**config.mk**
```make
export PLATFORM = ihp-sg13g2
export DESIGN_NAME = game_ctrl
export DESIGN_NICKNAME = d
export VERILOG_FILES = /design/src/rtl/game_ctrl.sv
export SDC_FILE = /design/constraint.sdc
export NUM_CORES = 1
export LEC_CHECK = 0
export BUFFER_PORTS_ARGS = -buffer_cell sg13g2_buf_2
export CORE_MARGIN = 20
export CORE_UTILIZATION = 50
export CTS_CLUSTER_DIAMETER = 60
export CTS_CLUSTER_SIZE = 8
export DETAILED_ROUTE_END_ITERATION = 12
export HOLD_SLACK_MARGIN = 0.06
export PLACE_DENSITY = 0.7
export SLEW_MARGIN = 15
export SYNTH_ARGS = -nofsm -noshare
export SYNTH_HDL_FRONTEND = slang
export SYNTH_SLANG_ARGS = --single-unit
```
**constraint.sdc**
```tcl
create_clock -name clk -period 2.51 [get_ports clk]
set_input_delay 0.1255 -clock clk [delete_from_list [all_inputs] [get_ports clk]]
set_output_delay 0.1255 -clock clk [all_outputs]
set_load 0.01 [all_outputs]
```
**src/rtl/game_ctrl.sv**
```systemverilog
// game_ctrl: runner-game controller -- button conditioning, IDLE/RUN/DEAD FSM and score tick timing.
// Speed levels (shrinking tick period every 100 ticks) are built only when GAME_SPEEDUP_EN is defined.
module game_ctrl #(
  parameter int TICK_DIV  = 5_000_000,
  parameter int TICK_STEP = 250_000,
  parameter int TICK_MIN  = 1_500_000,
  parameter int DEB_LEN   = 100_000
) (
  input  logic       clk,
  input  logic       rst,
  input  logic       btn_jump,
  input  logic       collide,
  output logic [1:0] gamestate,
  output logic       score_tick,
  output logic       score_clr,
  output logic       jump_pulse,
  output logic [3:0] speed_level
);

  localparam int CW = $clog2(TICK_DIV + 1);
  localparam int DW = $clog2(DEB_LEN + 1);

  typedef enum logic [1:0] {IDLE = 2'b00, RUN = 2'b01, DEAD = 2'b10, BAD = 2'b11} state_t;

  if (TICK_MIN < 1 || TICK_MIN > TICK_DIV || TICK_STEP < 0 || DEB_LEN < 1) begin : g_param_check
    $error("game_ctrl: need 1 <= TICK_MIN <= TICK_DIV, TICK_STEP >= 0, DEB_LEN >= 1");
  end

  logic          sync_p0, sync_p1;
  logic          stable, stable_q, press;
  logic [DW-1:0] deb_cnt;
  state_t        state, state_nx;
  logic [CW-1:0] tick_cnt, period;
  logic          enter_run, tick_wrap, tick_d, jump_d;

  // Stage p0/p1: two-flop synchronizer for the raw button
  always_ff @(posedge clk or negedge rst) begin
    if (!rst) begin
      sync_p0 <= 1'b0;
      sync_p1 <= 1'b0;
    end else begin
      sync_p0 <= btn_jump;
      sync_p1 <= sync_p0;
    end
  end

  // Debounce: stable follows sync_p1 only after DEB_LEN consecutive disagreeing samples
  always_ff @(posedge clk or negedge rst) begin
    if (!rst) begin
      deb_cnt  <= '0;
      stable   <= 1'b0;
      stable_q <= 1'b0;
    end else begin
      stable_q <= stable;
      if (sync_p1 != stable) begin
        if (deb_cnt == DW'(DEB_LEN - 1)) begin
          stable  <= sync_p1;
          deb_cnt <= '0;
        end else begin
          deb_cnt <= deb_cnt + 1'b1;
        end
      end else begin
        deb_cnt <= '0;
      end
    end
  end

  assign press = stable & ~stable_q;

  always_ff @(posedge clk or negedge rst) begin
    if (!rst) state <= IDLE;
    else      state <= state_nx;
  end

  always_comb begin
    state_nx = state;
    unique case (state)
      IDLE:    if (press)   state_nx = RUN;
      RUN:     if (collide) state_nx = DEAD;
      DEAD:    if (press)   state_nx = RUN;
      default: state_nx = IDLE;
    endcase
  end

  // Collide wins over a same-cycle press; a tick is dropped in the cycle RUN is left
  always_comb begin
    enter_run = (state != RUN) && (state_nx == RUN);
    tick_wrap = (state == RUN) && (tick_cnt == period - 1'b1);
    tick_d    = tick_wrap && (state_nx == RUN);
    jump_d    = press && (state == RUN) && !collide;
  end

  always_ff @(posedge clk or negedge rst) begin
    if (!rst)                tick_cnt <= '0;
    else if (state != RUN)   tick_cnt <= '0;
    else if (tick_wrap)      tick_cnt <= '0;
    else                     tick_cnt <= tick_cnt + 1'b1;
  end

`ifdef GAME_SPEEDUP_EN
  logic [6:0] lvl_ticks;
  logic [3:0] level;

  function automatic logic [3:0] sat_level_inc(input logic [3:0] l);
    return (l == 4'd15) ? l : l + 4'd1;
  endfunction

  function automatic logic [CW-1:0] calc_period(input logic [3:0] l);
    logic signed [33:0] p;
    p = $signed(34'(TICK_DIV)) - $signed(34'(l)) * $signed(34'(TICK_STEP));
    return (p < $signed(34'(TICK_MIN))) ? CW'(TICK_MIN) : CW'(p);
  endfunction

  // Level changes on the wrapping tick, so the new period applies from that wrap on
  always_ff @(posedge clk or negedge rst) begin
    if (!rst) begin
      lvl_ticks <= '0;
      level     <= '0;
    end else if (enter_run) begin
      lvl_ticks <= '0;
      level     <= '0;
    end else if (tick_d) begin
      if (lvl_ticks == 7'd99) begin
        lvl_ticks <= '0;
        level     <= sat_level_inc(level);
      end else begin
        lvl_ticks <= lvl_ticks + 7'd1;
      end
    end
  end

  assign period      = calc_period(level);
  assign speed_level = level;
`else
  assign period      = CW'(TICK_DIV);
  assign speed_level = 4'd0;
`endif

  // Output registers: gamestate trails the internal state by one cycle
  always_ff @(posedge clk or negedge rst) begin
    if (!rst) begin
      gamestate  <= 2'b00;
      score_tick <= 1'b0;
      score_clr  <= 1'b0;
      jump_pulse <= 1'b0;
    end else begin
      gamestate  <= state;
      score_tick <= tick_d;
      score_clr  <= enter_run;
      jump_pulse <= jump_d;
    end
  end

endmodule

```
==> metrics, run 1 <==
status completed; max_slew headroom 82.1%; clk sinks 51; synthesis-to-layout area growth 6.01%; Setup Buffers After CTS 0; Crit path max-delay family simple AND/OR/NAND/NOR gates; reg2reg path depth 5; CP Buf/Inv Count 1; RSZ-0062 raised after global routing false; CTS tree built; WP data required 2.60 ns; Worst Hold Class in -> async; total CTS buffers 9; most area-hungry cell type in the Yosys netlist dfrbpq_1; share of cells above drive strength 1 6.81%; Layout Skew 0.00485 ns; final core utilization 56.0%; PD cells 299 nW/um2; register area share after synthesis 55.1%; Yosys warning count 1; worst path cell trace and4_1 -> nand4_1 -> buf_1 -> or3_1 -> a221oi_1; Slew @ Worst Pin 0.448 ns; top cell type's share of synthesized area 55.1%; Post-DRT Antenna Nets 0; WL Metal3 3.00 mm; synth top area cells dfrbpq_1, nor2_1, xnor2_1; hold_ws 0.141 ns; Final Max Tran Viols 0; total global-route track usage 5.13%; type of origin of the critical path flip-flop; start point of the critical path tick_cnt[10]$_DFF_PN0_; post-cts repair resize count 0; Max Freq 642 MHz; WP data arrival 1.65 ns; CP max FO 8; global-route wire length before repair 10.5 mm; vias in the first global route 1779; commonest cells in the netlist dfrbpq_1, nor2_1, nand4_1, o21ai_1, xnor2_1; grt ovf 0; min Tclk post-route 1.56 ns; pins over their fanout limit 0; Root Buffer buf_4; post-synthesis cell area 4530 um2; Critical R2R Launch tick_cnt[10]$_DFF_PN0_; Detailed Routing Iterations Pass 1 4; worst-skew pair later-pin latency 0.23 ns; Clock transition at path regs 0.05 ns; crit end category flip-flop; tap cells 0; Vias/cell 6.54; final wirelength 6.48 mm; die span in y 135 um; Yosys cell types 29; routed len/inst 23.2 um; final hold violations 0; Diodes inserted 0; DRC Markers 0; CTS Buffer Depth 2; CTS Hold Buffers Added 2; largest net degree at the start of global routing 9; row cnt 24; Non-Filler Instances 279; drt initial violations 68; Die W 135 um; synthesized instance count 250; die area 18300 um2; Final Cycle Share 62.1%; Max-cap violations 0; RR Endpoint tick_cnt[19]$_DFF_PN0_; Post-DP HPWL 4.71 mm; Worst Setup Path Type reg -> reg; final setup fails 0; leakage power total 0.254 uW; Metal2 Wirelength 3.41 mm; final net count 280; setup_tns 0 ns; vias 1824; # IOs 13; initial antenna violation count 0; Starting Density 52.8%; GPL Wtd Cong 0.476; Worst setup endpoint tick_cnt[19]$_DFF_PN0_; Mean Syn Cell Area 18.1 um2; port buffer count 8; placed cells 263; Metal4 wire length 64 um; most frequent cell after synthesis dfrbpq_1; Reg2Reg Setup Slack 0.95 ns; slowest cell on the critical path nand4_1; slowest cell delay on critical path 0.41 ns; Stages on worst setup path 5; Yosys reg bits 51; Synth Flop Type dfrbpq_1; CORE AREA 8580 um2; Max H-tree Level 3; maximum vdd ir drop 0.00154 V
## cells by family after synthesis
family | count (synthesis) | share of synthesized area [%]
AO/OA/AOI/OAI | 30 | 6.57
XOR/XNOR | 25 | 8.01
buffers and inverters | 17 | 3.12
flip-flops | 51 | 55.1
multiplexers | 1 | 0.400
other | 1 | 0.160
AND/OR/NAND/NOR | 125 | 26.6
## state kept, by name, indices dropped and copies added, names as in the netlist
signal      count
sync_p1         1
gamestate       2
state           2
tick_cnt       23
stable_q        1
jump_pulse      1
stable          1
score_tick      1
deb_cnt        17
sync_p0         1
score_clr       1
## layout by cell type (no fill, tap or decap)
master and count:
dfrbpq_1 51, nor2_1 29, nand4_1 16, o21ai_1 15, buf_1 14, xnor2_1 13, nand3_1 12, xor2_1 12
nand2_1 11, inv_1 10, a21oi_1 10, or3_1 9, nor3_1 9, buf_4 9, and2_1 8, buf_2 8
and4_1 7, nor4_1 7, nand2b_1 5, or2_1 4, a221oi_1 4, tielo 4, nand3b_1 3, and3_1 2
dlygate4sd3_1 2, nor2b_1 1, or4_2 1, or3_2 1, a21o_1 1, mux2_1 1
## per-layer routing
layer / up-vias / part of all wire [%] / track usage, %
Metal5: - / 0 / 0
Metal4: 0 / 0.99 / 0
Metal3: 13 / 46 / 8.26
Metal2: 834 / 53 / 12.8
Metal1: 977 / - / -
## final cells by class
cell class / count / area (um2)
clock buffer: 9 / 131
clock inverter: 5 / 27.2
fill: 455 / 3780
inverter: 5 / 27.2
multi-input combinational: 181 / 1880
sequential: 51 / 2500
tie: 4 / 29.0
timing repair buffer: 24 / 207
## worst min path at each step
stage          slack [ns]         startpoint                      to
6_report             0.14                rst  tick_cnt[17]$_DFF_PN0_
3_5_place_dp         0.19  sync_p0$_DFF_PN0_       sync_p1$_DFF_PN0_
5_1_grt              0.13                rst  tick_cnt[17]$_DFF_PN0_
3_3_place_gp         0.19  sync_p0$_DFF_PN0_       sync_p1$_DFF_PN0_
4_1_cts              0.14                rst  tick_cnt[17]$_DFF_PN0_
2_1_floorplan        0.16           btn_jump       sync_p0$_DFF_PN0_
## per-stage QoR
step | setup slack [ns] | power, uW | instance area [um2]
CTS | 0.998 | 1450 | 4800
detailed placement | 1.02 | 1140 | 4610
floorplan | 1.45 | 1130 | 4550
global placement | 1.10 | 1140 | 4610
global route | 0.880 | 1480 | 4800
finish | 0.952 | 1440 | 4800
## power breakdown
part	total, uW	switching, uW	internal [uW]
logic	25.3	17.3	8.07
clock network	307	169	138
registers	1100	3.90	1100
Note: power is estimated with default switching activity, not from simulation.
==> inputs of run 2 (changes only) <==
--- a/config.mk
+++ b/config.mk
@@ -12,7 +12,7 @@
 export CTS_CLUSTER_SIZE = 8
 export DETAILED_ROUTE_END_ITERATION = 12
 export HOLD_SLACK_MARGIN = 0.06
-export PLACE_DENSITY = 0.7
+export PLACE_DENSITY = 0.72
 export SLEW_MARGIN = 15
 export SYNTH_ARGS = -nofsm -noshare
 export SYNTH_HDL_FRONTEND = slang
==> constraint.sdc (replaced) <==
create_clock -name clk -period 1.3 [get_ports clk]
set_input_delay 0.065 -clock clk [delete_from_list [all_inputs] [get_ports clk]]
set_output_delay 0.065 -clock clk [all_outputs]
set_load 0.01 [all_outputs]
==> run 2 against run 1 <==
  * Final area grew 2.0%
  * Clock power grew 95%
  * Die area stayed put
  * Combinational power grew 110%
  * Via count grew 2.5%
  * Clock skew about the same
  * Count of clock-buffer cells in the layout unchanged
  * Core utilization increased by 1.1 points
==> metrics, run 2 (synthesis gave the netlist of run 1 again) <==
Die W 135 um; final hold violations 0; Reg with most FFs tick_cnt; DRC Markers 0; GPL Wtd Cong 0.469; routed len/inst 22.8 um; total CTS buffers 9; GRT Metal2 Usage 13.7%; Detailed Routing Iterations Pass 1 4; Final Max Tran Viols 0; port buffer count 8; Max H-tree Level 3; Worst Setup Path Type reg -> reg; Slew @ Worst Pin 0.296 ns; largest net degree at the start of global routing 9; grt ovf 0; tap cells 0; worst-skew pair later-pin latency 0.23 ns; post-cts repair resize count 0; clk sinks 51; maximum vdd ir drop 0.00359 V; slowest cell delay on critical path 0.23 ns; Final Cycle Share 92.6%; Diodes inserted 0; leakage power total 0.249 uW; PD cells 568 nW/um2; drt initial violations 73; WP data required 1.41 ns; hold_ws 0.0849 ns; Largest register FFs 23; die span in y 135 um; final core utilization 57.1%; CTS tree built; pins over their fanout limit 0; Layout Skew 0.00528 ns; slowest cell on the critical path dfrbpq_1; worst path cell trace and4_1 -> nand4_1 -> buf_1 -> buf_1 -> or3_1 -> a21oi_1; Clock transition at path regs 0.05 ns; total global-route track usage 5.45%; Root Buffer buf_4; vias 1870; crit end category flip-flop; Worst Hold Class in -> async; Largest regs tick_cnt: 23 flops, deb_cnt: 17 flops; synthesis-to-layout area growth 8.17%; Vias/cell 6.45; gr busiest metal Metal2; type of origin of the critical path flip-flop; status completed; CTS Buffer Depth 2; vias in the first global route 1902; initial antenna violation count 0; min Tclk post-route 1.20 ns; GR Util Metal3 8.72%; row cnt 24; Starting Density 52.8%; CP max FO 8; Max Freq 831 MHz; final net count 291; share of cells above drive strength 1 7.24%; RSZ-0062 raised after global routing false; Post-DP HPWL 4.83 mm; final wirelength 6.60 mm; Crit path max-delay family simple AND/OR/NAND/NOR gates; Post-DRT Antenna Nets 0; die area 18300 um2; CP Buf/Inv Count 2; most frequent cells in the layout dfrbpq_1, nor2_1, buf_1; final setup fails 0; setup_tns 0 ns; global-route wire length before repair 11.2 mm; CORE AREA 8580 um2; most used cell, CP buf_1; commonest non-fill, non-tap cell in the layout dfrbpq_1; # IOs 13; max_slew headroom 88.2%; Max-cap violations 0; WP data arrival 1.32 ns; grt Metal4 use 0%
==> run 2: cell types whose count changed in the layout (fill, tap and decap cells not counted) <==
cell / previous run / this run
buf_8: 0 / 1
buf_1: 14 / 23
buf_2: 8 / 9
==> run 2: worst reg2reg max path, stage by stage, from the launching register on <==
cell and delay [ns]:
dfrbpq_1 0.23, and4_1 0.21, nand4_1 0.12, buf_1 0.16
buf_1 0.14, or3_1 0.16, a21oi_1 0.07
==> run 2: cell type report <==
cell class / instances / area [um2]
Timing Repair Buffer: 35 / 305
Clock inverter: 5 / 27.2
Tie cell: 4 / 29.0
Inverter: 5 / 27.2
Fill cell: 455 / 3680
Sequential cell: 51 / 2500
Multi-Input combinational cell: 181 / 1880
Clock buffer: 9 / 131
==> run 2: repair_timing <==
| action | 4_1_cts | 5_1_grt |
|---|---|---|
| hold endpoints to repair | 3 | 0 |
| setup endpoints to repair | 0 | 1 |
| hold buffers | 2 | 0 |
| setup buffers | 0 | 0 |
==> run 2: routing by layer <==
metal   part of all wire (%)  wire [um]
Metal5                     0          0
Metal4                   2.1        140
Metal3                    46       3060
Metal2                    52       3400
==> run 2: worst paths after layout <==
| kind | startpoint | to | slack (ns) | cells after the start |
|---|---|---|---|---|
| worst max-delay path | tick_cnt[9]$_DFF_PN0_ | tick_cnt[21]$_DFF_PN0_ | 0.1 | 6 |
| worst min-delay path | rst | tick_cnt[21]$_DFF_PN0_ | 0.08 | 1 |
| worst max register to register | tick_cnt[9]$_DFF_PN0_ | tick_cnt[21]$_DFF_PN0_ | 0.1 | 6 |
| worst min register to register | sync_p0$_DFF_PN0_ | sync_p1$_DFF_PN0_ | 0.20 | 0 |
| max in group asynchronous | rst | deb_cnt[5]$_DFF_PN0_ | 0.83 | 3 |
| min in group clk | sync_p0$_DFF_PN0_ | sync_p1$_DFF_PN0_ | 0.20 | 0 |
==> run 2: through the flow <==
stage	cells	cell area, um2	setup WS, ns	total power, uW
after floorplan	253	4550	0.238	2180
after global placement	274	4710	0.141	2210
after detailed placement	274	4710	0.119	2210
after CTS	290	4900	0.0981	2810
after global routing	290	4900	0.00251	2870
final	290	4900	0.0964	2780
==> run 2: where the power goes <==
part | internal (uW) | switching [uW]
clock network | 267 | 333
logic | 18.8 | 34.6
registers | 2120 | 7.37
